--- src/rtl/z88_slotbus.sv ---
// Z88 slot bus controller: arbitrates blink chip-enables onto per-slot
// strobes, inserts per-slot wait states and returns slot read data to the CPU.
//
// state  | meaning
// IDLE   | no access in progress; strobes idle, cdi all-ones
// ACCESS | latched slot strobed; counting down its wait states
// HOLD   | access done; read data held until the CPU releases the request
module z88_slotbus #(
  parameter int NSLOTS = 5,
  parameter int AW     = 22,
  parameter int DW     = 8,
  parameter int WSW    = 4
) (
  input  logic                  clk,
  input  logic                  reset_n,
  input  logic [AW-1:0]         ma,
  input  logic [NSLOTS-1:0]     ce_n,
  input  logic                  roe_n,
  input  logic                  wrb_n,
  input  logic [DW-1:0]         wdata,
  input  logic [NSLOTS*DW-1:0]  slot_rdata,
  input  logic [NSLOTS*WSW-1:0] ws_cfg,
  input  logic [NSLOTS-1:0]     slot_present,
  output logic [AW-1:0]         slot_a,
  output logic [NSLOTS-1:0]     slot_ce_n,
  output logic [NSLOTS-1:0]     slot_oe_n,
  output logic [NSLOTS-1:0]     slot_we_n,
  output logic [DW-1:0]         slot_wd,
  output logic [DW-1:0]         cdi,
  output logic                  wait_n,
  output logic                  err
);

  localparam int IW = (NSLOTS > 1) ? $clog2(NSLOTS) : 1;
  localparam int CW = $clog2(NSLOTS + 1);

  typedef enum logic [1:0] {
    IDLE   = 2'd0,
    ACCESS = 2'd1,
    HOLD   = 2'd2
  } state_t;

  state_t         state;
  logic [IW-1:0]  slot_q;
  logic           rd_q;
  logic [WSW-1:0] cnt;
  logic           multi_q;

  logic           req;
  logic [CW-1:0]  n_sel;
  logic           one_sel;
  logic           multi_sel;
  logic [IW-1:0]  sel_idx;
  logic [WSW-1:0] sel_ws;
  logic           sel_present;
  logic [DW-1:0]  lat_rdata;
  logic           lat_ce_n;

  // Decode the incoming selects and look up the latched slot's data/enable.
  always_comb begin
    req         = (ce_n != '1) && (!roe_n || !wrb_n);
    n_sel       = '0;
    sel_idx     = '0;
    sel_ws      = '0;
    sel_present = 1'b0;
    lat_rdata   = '1;
    lat_ce_n    = 1'b1;
    for (int k = 0; k < NSLOTS; k++) begin
      if (!ce_n[k]) begin
        n_sel       = n_sel + CW'(1);
        sel_idx     = IW'(k);
        sel_ws      = ws_cfg[k*WSW +: WSW];
        sel_present = slot_present[k];
      end
      if (slot_q == IW'(k)) begin
        lat_rdata = slot_rdata[k*DW +: DW];
        lat_ce_n  = ce_n[k];
      end
    end
    one_sel   = (n_sel == CW'(1));
    multi_sel = (n_sel > CW'(1));
  end

  // Access sequencer with registered strobes, wait and error outputs.
  always_ff @(posedge clk) begin
    if (!reset_n) begin
      state     <= IDLE;
      slot_q    <= '0;
      rd_q      <= 1'b0;
      cnt       <= '0;
      multi_q   <= 1'b0;
      slot_a    <= '0;
      slot_wd   <= '0;
      slot_ce_n <= '1;
      slot_oe_n <= '1;
      slot_we_n <= '1;
      cdi       <= '1;
      wait_n    <= 1'b1;
      err       <= 1'b0;
    end else begin
      err <= 1'b0;
      case (state)
        IDLE: begin
          multi_q   <= req && multi_sel;
          slot_ce_n <= '1;
          slot_oe_n <= '1;
          slot_we_n <= '1;
          cdi       <= '1;
          wait_n    <= 1'b1;
          // Multi-select flags only its first cycle, not every cycle it persists.
          if (req && multi_sel && !multi_q) err <= 1'b1;
          if (req && one_sel && sel_present) begin
            state     <= ACCESS;
            slot_q    <= sel_idx;
            rd_q      <= !roe_n;
            slot_a    <= ma;
            slot_wd   <= wdata;
            cnt       <= sel_ws;
            slot_ce_n <= ce_n;
            slot_oe_n <= !roe_n ? ce_n : '1;
            slot_we_n <= !roe_n ? '1 : ce_n;
            wait_n    <= (sel_ws == '0);
            // Both strobes low resolves to a read but is still reported.
            err       <= !roe_n && !wrb_n;
          end
        end
        ACCESS: begin
          multi_q <= 1'b0;
          if (cnt == '0) begin
            state     <= HOLD;
            wait_n    <= 1'b1;
            slot_we_n <= '1;
            if (rd_q) cdi <= lat_rdata;
            else      slot_ce_n <= '1;
          end else begin
            cnt    <= cnt - WSW'(1);
            wait_n <= (cnt == WSW'(1));
          end
        end
        HOLD: begin
          if (lat_ce_n || (roe_n && wrb_n)) begin
            state     <= IDLE;
            slot_ce_n <= '1;
            slot_oe_n <= '1;
            slot_we_n <= '1;
            cdi       <= '1;
            wait_n    <= 1'b1;
          end
        end
        default: state <= IDLE;
      endcase
    end
  end

endmodule

--- config.mk ---
export PLATFORM = ihp-sg13g2
export DESIGN_NAME = z88_slotbus
export DESIGN_NICKNAME = d
export VERILOG_FILES = /design/src/rtl/z88_slotbus.sv
export SDC_FILE = /design/constraint.sdc
export NUM_CORES = 1
export LEC_CHECK = 0
export CORE_UTILIZATION = 65
export CTS_CLUSTER_DIAMETER = 80
export DETAILED_ROUTE_END_ITERATION = 10
export DONT_BUFFER_PORTS = 1
export GPL_TIMING_DRIVEN = 0
export PLACE_DENSITY = 0.95
export SYNTH_ARGS = -nofsm -noshare
export SYNTH_HDL_FRONTEND = slang
export SYNTH_SLANG_ARGS = --single-unit
--- constraint.sdc ---
create_clock -name clk -period 1.8 [get_ports clk]
set_input_delay 0 -clock clk [delete_from_list [all_inputs] [get_ports clk]]
set_output_delay 0 -clock clk [all_outputs]
set_load 0.1 [all_outputs]
## Word-level counts from Yosys, hierarchy flattened

Cells that the tools add are included.

| storage, ports and cells | value |
|---|---|
| register bits after elaboration | 66 |
| input bits | 104 |
| word-level logic and storage cells | 121 |

| cells by class | value |
|---|---|
| $add $sub $neg | 5 |
| $lt $le $gt $ge | 1 |
| equality and inequality tests | 15 |
| multiplexer cells | 59 |
| reductions and logical operators | 28 |

Operator list:

| cell | number |
|---|---|
| $mux 8 | 8 |
| $mux 5 | 9 |
| $pmux 5 s3 | 2 |
| $mux 4 | 7 |
| $pmux 8 s3 | 1 |
| $mux 3 | 7 |
| $mux 1 | 17 |
| $add 3x1->3 const B | 4 |
| $ne 2x2->1 const B | 6 |
| $pmux 5 s2 | 1 |
| $reduce_and 3->1 | 3 |
| $logic_not 4->1 | 2 |
| $pmux 4 s2 | 1 |
| $reduce_and 2->1 | 4 |
| $reduce_and 4->1 | 2 |
| $logic_and 1x1->1 | 7 |
| $eq 3x1->1 const B | 2 |
| $eq 3x2->1 const B | 2 |
| $mux 2 | 3 |
| $pmux 2 s3 | 1 |
| $ne 5x5->1 const B | 1 |
| $eq 4x1->1 const B | 1 |
| $reduce_bool 2->1 | 2 |
| $sub 4x1->4 const B | 1 |
| other kinds (11) | 14 |

## Logic depth before layout (Yosys ltp)

Gate-level depths: netlist of the first run.

| depth | value |
|---|---|
| depth in word-level cells | 14 |
| gate-level depth with buffers | 9 |
| gate-level depth less buffers | 6 |

## Worst setup path after synthesis of the first run

No wires, ideal clock.

| timing | value |
|---|---|
| path type | flip-flop to flip-flop |
| start point | reg slot_q[0] |
| end point | reg slot_ce_n[0] |
| data arrival time | 1.103 ns |
| data required time | 1.672 ns |
| setup slack | 0.568 ns |
| stages on the path, launching flop included | 9 |
| path buffers | 2 |
| period minus slack after synthesis | 1.232 ns |
| cell sequence | dfrbpq_1 buf_2 nor2_1 nand3_1 nand2_1 a22oi_1 and4_1 buf_2 a22oi_1 |

| between the ends | value |
|---|---|
| cells in the longest elaborated chain, start to end | 9 |
| elaborated cells on any way between the ends | 13 |
| classes of those cells | 5 x eq/ne; 5 x mux; 3 x reduce/logical |

RTL lines:

| item | line | source |
|---|---|---|
| start, declared | 44 | `logic [IW-1:0] slot_q;` |
| start signal, assigned | 114 | `slot_q <= sel_idx;` |
| $logic_not 3->1 | 75 | `if (slot_q == IW'(k)) begin` |
| $mux 1 (4 in series) | 75 |  |
| $mux 1 * | 75 |  |
| $logic_or 1x1->1 * | 141 | `if (lat_ce_n \|\| (roe_n && wrb_n)) begin` |
| $ne 2x2->1 (no line) * | - |  |
| $reduce_and 4->1 (no line) * | - |  |
| end signal, assigned | 119 | `slot_ce_n <= ce_n;` |
| end, declared | 25 | `output logic [NSLOTS-1:0] slot_ce_n,` |

Every way passes the cells marked *; elsewhere a longest branch is shown, timed or not.
A chain may end at the register's enable or synchronous reset.

## Worst setup path in the final report of the first run

| timing | value |
|---|---|
| start point | reg slot_q[1] |
| end point | reg slot_ce_n[2] |

The elaborated chain is that of the path after synthesis.

==> results of run 1 <==
worst min-delay path by stage:
stage,from,end,slack [ns],cells after the start
global placement,wrb_n,err$_SDFF_PN0_,0.19,3
detailed placement,wrb_n,err$_SDFF_PN0_,0.20,3
finish,ws_cfg[12],cnt[0]$_SDFFE_PN0P_,0.006,3
CTS,ws_cfg[12],cnt[0]$_SDFFE_PN0P_,0.005,3
floorplan,wrb_n,err$_SDFF_PN0_,0.15,3
global route,ws_cfg[12],cnt[0]$_SDFFE_PN0P_,0.007,3
what timing repair did:
| item | in CTS | in global routing |
|---|---|---|
| hold buffers | 47 | 0 |
| endpoints found under the hold margin | 54 | 0 |
| setup buffers | 0 | 3 |
| setup endpoints to repair | 0 | 26 |
| gates resized for setup | 0 | 1 |
logic make-up after synthesis:
kind of cell | after synthesis
compound gates | 70
flops | 66
mux | 41
buf+inv | 46
simple gates | 160
other cells | 1
through the flow:
| stage | setup TNS (ns) | instance area (sq um) | total power, W | setup slack [ns] |
|---|---|---|---|---|
| floorplan | 0 | 7240 | 0.00229 | 0.568 |
| global placement | 0 | 7240 | 0.00233 | 0.372 |
| detailed placement | -0.0780 | 7390 | 0.00235 | -0.0166 |
| CTS | 0 | 8630 | 0.00353 | 0.0589 |
| global route | 0 | 8650 | 0.00365 | 0.0276 |
| finish | 0 | 8650 | 0.00354 | 0.110 |
final cells by class:
type / count / area share (%)
repair buffers: 71 / 10.9
multi-input cells: 271 / 35.2
clock inverters: 14 / 0.881
plain buffers: 24 / 4.17
tie cells: 66 / 5.54
inverters: 22 / 1.38
flip-flops and latches: 66 / 37.4
clock buffers: 17 / 4.53
synth_stat cells (all sizes together), types with 3 or more instances:
cell / count / share of area (%)
nor3: 8 / 1.1
inv: 22 / 1.8
and4: 3 / 0.67
a22oi: 16 / 2.6
a21oi: 12 / 1.6
nor2: 32 / 3.4
mux4: 9 / 5.1
dfrbpq: 66 / 48
o21ai: 33 / 4.4
nand3b: 4 / 0.75
nand3: 12 / 1.6
nand4: 5 / 0.80
nand2b: 9 / 1.2
nor2b: 12 / 1.6
or2: 5 / 0.67
mux2: 32 / 8.6
a221oi: 8 / 1.7
buf: 24 / 5.3
nor4: 5 / 0.80
and2: 39 / 5.2
nand2: 23 / 2.5
cells in the final DEF, fill, tap and decap left out, types with 4 or more instances in the layout:
master	synthesis	routed
sg13g2_a21oi_1	12	12
sg13g2_a221oi_1	8	8
sg13g2_a22oi_1	16	16
sg13g2_and2_1	39	39
sg13g2_buf_1	13	36
sg13g2_buf_2	4	5
sg13g2_buf_8	4	20
sg13g2_dfrbpq_1	66	66
sg13g2_dlygate4sd3_1	0	47
sg13g2_inv_1	22	36
sg13g2_mux2_1	32	32
sg13g2_mux4_1	9	9
sg13g2_nand2_1	23	23
sg13g2_nand2b_1	9	9
sg13g2_nand3_1	12	12
sg13g2_nand3b_1	4	4
sg13g2_nand4_1	5	5
sg13g2_nor2_1	32	32
sg13g2_nor2b_1	12	12
sg13g2_nor3_1	8	8
sg13g2_nor4_1	5	5
sg13g2_o21ai_1	33	33
sg13g2_or2_1	5	5
sg13g2_tiehi	1	66
power groups by stage:
stage,registers [W],clock network (W),logic (W)
3_5_place_dp,0.00210,0,0.000251
6_report,0.00208,0.00113,0.000332
4_1_cts,0.00208,0.00114,0.000315
3_3_place_gp,0.00210,0,0.000233
5_1_grt,0.00208,0.00121,0.000358
2_1_floorplan,0.00209,0,0.000202
routing by layer:
layer   share of wire [%]  vias to the layer above  global-route usage (%)
Metal5               0.25                        -                       0
Metal4                8.1                       10                   0.784
Metal3                 41                      223                    17.9
Metal2                 51                     1591                    33.0
Metal1                  -                     1661                       -
sequential cells by signal, summed over array words and instances, names as in the netlist:
signal	flops
cdi	8
wait_n	1
rd_q	1
multi_q	1
slot_oe_n	5
state	2
slot_we_n	5
cnt	4
slot_wd	8
err	1
slot_a	22
slot_ce_n	5
slot_q	3
critical path, cell delays in order (launching register included):
cell	delay (ns)
sg13g2_dfrbpq_1	0.19
sg13g2_buf_1	0.13
sg13g2_buf_1	0.26
sg13g2_nor2_1	0.11
sg13g2_nand3_1	0.11
sg13g2_nand2_1	0.07
sg13g2_a22oi_1	0.23
sg13g2_and4_1	0.22
sg13g2_buf_2	0.14
sg13g2_a22oi_1	0.10
==> results.ini, run 1 <==
[route]
route.detailed.wl_per_inst_um = 31.0
drtIter0Drc = 297
wl_metal2_um = 8740
routed_wl_um = 17100
wl_metal4_um = 1390
detail_route.first_pass.iterations = 5
vias = 3485
detail-route-antenna-nets = 0
route.detailed.drc = 0
viasPerCell = 6.32
route.metal3.wl_um = 6930

[power_and_ir_drop]
power.ir.vdd_worst_uv = 4780
power.leakage_nw = 161
power-per-cell-area_nw_per_um2 = 409
clockPowerShare_pct = 31.9
power.net_switching_w = 0.000710
power.share.switching_pct = 20.1
internal_power_w = 0.00283
power_frac_seq_pct = 58.7
power_frac_comb_pct = 9.4

[finish]
nFillCells = 317
multi_input_gate_area_in_the_final_layout_sq_um = 3050
area.sequential_sq_um = 3230
finish.cell_count_without_fillers = 551
fin_nets = 643
drive_above_1_share_pct = 5.44
finalCoreUtilization_pct = 86.5
antenna-diode-count = 0
syn2layout_area_growth_pct = 27.8

[placed_design]
place.detailed.instances = 470
hpwlAfterDp_um = 12200
portBuffers = 0
place_congestion = 0.606

[synthesis]
flip_flop_cell_with_the_highest_count_after_synthesis = sg13g2_dfrbpq_1
syn-mean-instance-area_sq_um = 17.6
synth_xor_area_share_pct = 0
syn-cell-area_sq_um = 6770
yosysWarningCount = 1
post_synth_inst_count = 384
yosys_register_bits = 66
synth_cell_type_count = 29
synth_compound_area_share_pct = 10.5
synth_simple_gate_area_share_pct = 20.9
combinational_family_with_the_most_area_after_synthesis = simple AND/OR/NAND/NOR gates
seq_area_frac_synth_pct = 47.8
post_synth_mux_area_share_pct = 13.6

[worst_setup_path]
timing_endpoint_of_the_critical_path = slot_ce_n[2]$_SDFFE_PN1P_
timing.setup.critical_path_class = flop to flop
critical_path.startpoint_type = flop
timing.critical_path.fanout_max = 8
worstPathArrival_ns = 1.89
setup.worst_path.end_class = flop
ff2ff_setup_slack_ns = 0.11
crit_path_start = slot_q[1]$_SDFFE_PN0P_
critPathRequiredTime_ns = 2.00
crit-reg2reg-capture = slot_ce_n[2]$_SDFFE_PN1P_
timing.reg2reg.worst_path_depth = 9
worstReg2RegStart = slot_q[1]$_SDFFE_PN0P_

[floorplanning]
die_x_um = 137
placeableCoreArea_sq_um = 10000
num_rows = 26
taps = 0
floorplan.die.height_um = 137
floorplan.die_area_sq_um = 18800
initial_core_util_pct = 67.7
ios = 159

[timing]
fanout_violations = 1
maxSlewViolCount = 0
final.setup_skew_ns = 0.00407
grt_setup_unrepaired = false
max_freq_ghz = 0.592
setup-violations-final = 0
final_clock_period_utilization_by_the_worst_path_pct = 93.9
timing.max_slew.rel_slack_pct = 81.0
final_period_minus_worst_setup_slack_ns = 1.69
hold_slack_ns = 0.00588
tightestPinTransition_ns = 0.475
final-hold-violation-count = 0

[outcome]
run_status = complete, but fails checks
failed_checks = max-fanout violations

[hold_path]
hp-class = input port to flop

[global_routing]
maximum_number_of_pins_on_one_net_before_global_route_repair = 17
first_global_vias = 3410
globalRouteOverflowTotal = 0
grt_first_pass_wirelength_um = 25900
antenna_violations_before_repair = 0
grtUsageTotal_pct = 12.4

[job]
max_cap_viol_count = 0

[clock_network]
clk_root_buffer_cell = sg13g2_buf_4
worst_skew_pair.late_latency_ns = 0.33
tritoncts = built
clock_path_buffers = 2
clkSlewWorstSetupHoldPaths_ns = 0.04
htree_num_levels = 4
cts_made_buffers = 17
numClockSinks = 66

(Power assumes the default switching activity.)
==> run 2: changes to the inputs <==
Settings changed: REMOVE_ABC_BUFFERS from default to 1.
==> run 2 against run 1 <==
Net effect: the run still ends with max-fanout violations unresolved; critical path depth up 1; flip-flop and latch count unchanged; first-iteration DRC count up 61%; final area down 2.4%; combinational power down 6.9%; global-route usage up 0.65 points; highest routed layer unchanged; clock skew up 0.0021 ns; non-clock buffer count down 15.
==> results.ini, run 2 (synthesis gave the netlist of run 1 again) <==
[worst_setup_path]
crit-reg2reg-capture = slot_a[4]$_SDFFE_PN0P_
critical_path_depth = 10  ; +1
crit_path_start = ce_n[1]
timing.critical_path.fanout_max = 14  ; +6
worstReg2RegStart = state[0]$_SDFFE_PN0P_
critPathRequiredTime_ns = 2.02  ; +0.02 ns
critical_path.startpoint_type = input port
timing.setup.critical_path_class = input port to flop
timing.reg2reg.worst_path_depth = 9  ; unchanged
worstPathArrival_ns = 1.95  ; +0.06 ns
critical-path-top-delay-family = buffers and inverters
path_cells = dlygate4sd3_1 -> nor2b_1 -> a221oi_1 -> a221oi_1 -> and2_1 -> buf_2 -> buf_2 -> buf_4 -> mux2_1 -> and2_1
critical-path-slowest-cell = sg13g2_dlygate4sd3_1
worst-path-buf-inv = 4  ; +1
setup.worst_path.end_class = flop
ff2ff_setup_slack_ns = 0.10  ; about the same
timing_endpoint_of_the_critical_path = slot_a[4]$_SDFFE_PN0P_
timing.critical_path.slowest_cell_delay_ns = 0.36  ; +0.10 ns

[floorplanning]
ios = 159  ; unchanged
floorplan.die.height_um = 137  ; unchanged
die_x_um = 137  ; unchanged
initial_core_util_pct = 67.7  ; unchanged
floorplan.die_area_sq_um = 18800  ; unchanged
placeableCoreArea_sq_um = 10000  ; unchanged
taps = 0  ; unchanged
num_rows = 26  ; unchanged

[finish]
biggestRegsByFlops = slot_a (22), cdi (8), slot_wd (8)
antenna-diode-count = 0  ; unchanged
layout_common_cells = sg13g2_dfrbpq_1, sg13g2_tiehi, sg13g2_dlygate4sd3_1, sg13g2_and2_1, sg13g2_inv_1
nFillCells = 329  ; +3.8%
finalCoreUtilization_pct = 84.5  ; -2.1 points
largest_register_ff_count = 22  ; unchanged
drive_above_1_share_pct = 4.29  ; -1.2 points
syn2layout_area_growth_pct = 24.8
fin_nets = 628  ; -2.3%
regMostFlops = slot_a

[clock_network]
clk_root_buffer_cell = sg13g2_buf_4
cts_made_buffers = 17  ; unchanged
tritoncts = built
clkSlewWorstSetupHoldPaths_ns = 0.03  ; about the same
numClockSinks = 66  ; unchanged
worst_skew_pair.late_latency_ns = 0.33  ; about the same
htree_num_levels = 4  ; unchanged
clock_path_buffers = 2  ; unchanged

[timing]
maxSlewViolCount = 0  ; unchanged
final.setup_skew_ns = 0.00619  ; +0.00213 ns
setup-tns-final_ns = 0  ; unchanged
final-hold-violation-count = 0  ; unchanged
setup-violations-final = 0  ; unchanged
tightestPinTransition_ns = 0.470  ; -0.00568 ns
max_freq_ghz = 0.579  ; -2.1%
fanout_violations = 1  ; unchanged
final_clock_period_utilization_by_the_worst_path_pct = 95.9  ; +2.0 points
timing.max_slew.rel_slack_pct = 81.3  ; +0.23 points
grt_setup_unrepaired = false
final_period_minus_worst_setup_slack_ns = 1.73  ; +0.0358 ns

[hold_path]
hp-class = input port to flop

[global_routing]
antenna_violations_before_repair = 0  ; unchanged
first_global_vias = 3422  ; +0.35%
globalRouteOverflowTotal = 0  ; unchanged
maximum_number_of_pins_on_one_net_before_global_route_repair = 57  ; +40
grt_first_pass_wirelength_um = 27200  ; +4.9%
grtUsageTotal_pct = 13.0  ; +0.65 points

[outcome]
run_status = complete, but fails checks
failed_checks = max-fanout violations

[job]
max_cap_viol_count = 0  ; unchanged

[route]
routed_wl_um = 18400  ; +7.6%
vias = 3594  ; +3.1%
detail-route-antenna-nets = 0  ; unchanged
detail_route.first_pass.iterations = 4  ; -1
route.detailed.wl_per_inst_um = 34.3  ; +11%
route.detailed.drc = 0  ; unchanged
drtIter0Drc = 477  ; +61%
viasPerCell = 6.71  ; +6.0%

[power_and_ir_drop]
power.leakage_nw = 168  ; +4.8%
power-per-cell-area_nw_per_um2 = 419  ; +2.4%
power.ir.vdd_worst_uv = 4370  ; -8.5%

[placed_design]
portBuffers = 0  ; unchanged
place_congestion = 0.608  ; +0.45%
hpwlAfterDp_um = 11700  ; -4.4%

==> run 2: cell types whose count changed in the layout (fill, tap and decap cells not counted) <==
cell | previous run | this run
sg13g2_buf_1 | 36 | 21
sg13g2_dlygate4sd3_1 | 47 | 54
sg13g2_buf_16 | 3 | 0
sg13g2_buf_8 | 20 | 17
sg13g2_buf_2 | 5 | 3
sg13g2_buf_4 | 1 | 2
==> run 2: tightest hold or removal path: stages <==
cell	delay, ns
sg13g2_and4_2	0.09
sg13g2_nand2_1	0.06
sg13g2_nor3_1	0.05
sg13g2_o21ai_1	0.08
==> run 2: how the worst min path moves through the flow <==
| stage | start | end | cells after the start |
|---|---|---|---|
| finish | ce_n[2] | slot_oe_n[4]$_SDFFE_PN1P_ | 4 |
| global route | ce_n[2] | slot_oe_n[4]$_SDFFE_PN1P_ | 4 |
| CTS | slot_rdata[36] | cdi[4]$_SDFFE_PN1P_ | 4 |
| detailed placement | reset_n | slot_we_n[4]$_SDFFE_PN1P_ | 1 |
| global placement | reset_n | cdi[0]$_SDFFE_PN1P_ | 1 |
| floorplan | reset_n | cdi[0]$_SDFFE_PN1P_ | 1 |
==> run 2: per-stage QoR <==
stage	hold WS [ns]	power (W)	worst slack, ns	instance area [sq um]	std cells
after floorplan	0.0643	0.00225	0.257	6880	425
after global placement	0.100	0.00228	-0.0737	6880	425
after detailed placement	0.0952	0.00229	-0.123	6980	439
after CTS	0.00273	0.00351	0.00500	8340	524
after global routing	0.00896	0.00365	0.000769	8450	536
final	0.00991	0.00354	0.0743	8450	536
==> run 2: layer usage <==
metal / global-route usage [%] / wire length, um
Metal2: 36.1 / 9610
Metal3: 17.4 / 7160
Metal4: 1.27 / 1610
Metal5: 0 / 28
==> run 2: report_power, final <==
| part | internal (W) | switching (W) | total, W |
|---|---|---|---|
| Clock | 0.000692 | 0.000458 | 0.00115 |
| Combinational | 0.000165 | 0.000144 | 0.000309 |
| Sequential | 0.00196 | 0.000123 | 0.00208 |
| Total | 0.00282 | 0.000724 | 0.00354 |
==> run 2: area by class of cell <==
class | instances | area (sq um) | area share, %
Clock buffer | 17 | 392 | 4.64
Clock inverter | 14 | 76.2 | 0.902
Inverter | 22 | 120 | 1.42
Multi-Input combinational cell | 271 | 3050 | 36.1
Sequential cell | 66 | 3230 | 38.3
Tie cell | 66 | 479 | 5.67
Timing Repair Buffer | 80 | 1100 | 13.0
==> run 2: repair_timing <==
item                       CTS  global route
hold buffers                54             0
setup endpoints to repair   11             9
pin swaps                    1             2
cloned                       0             0
hold endpoints to repair    66             0
setup buffers                0             1
resized for setup            3             2
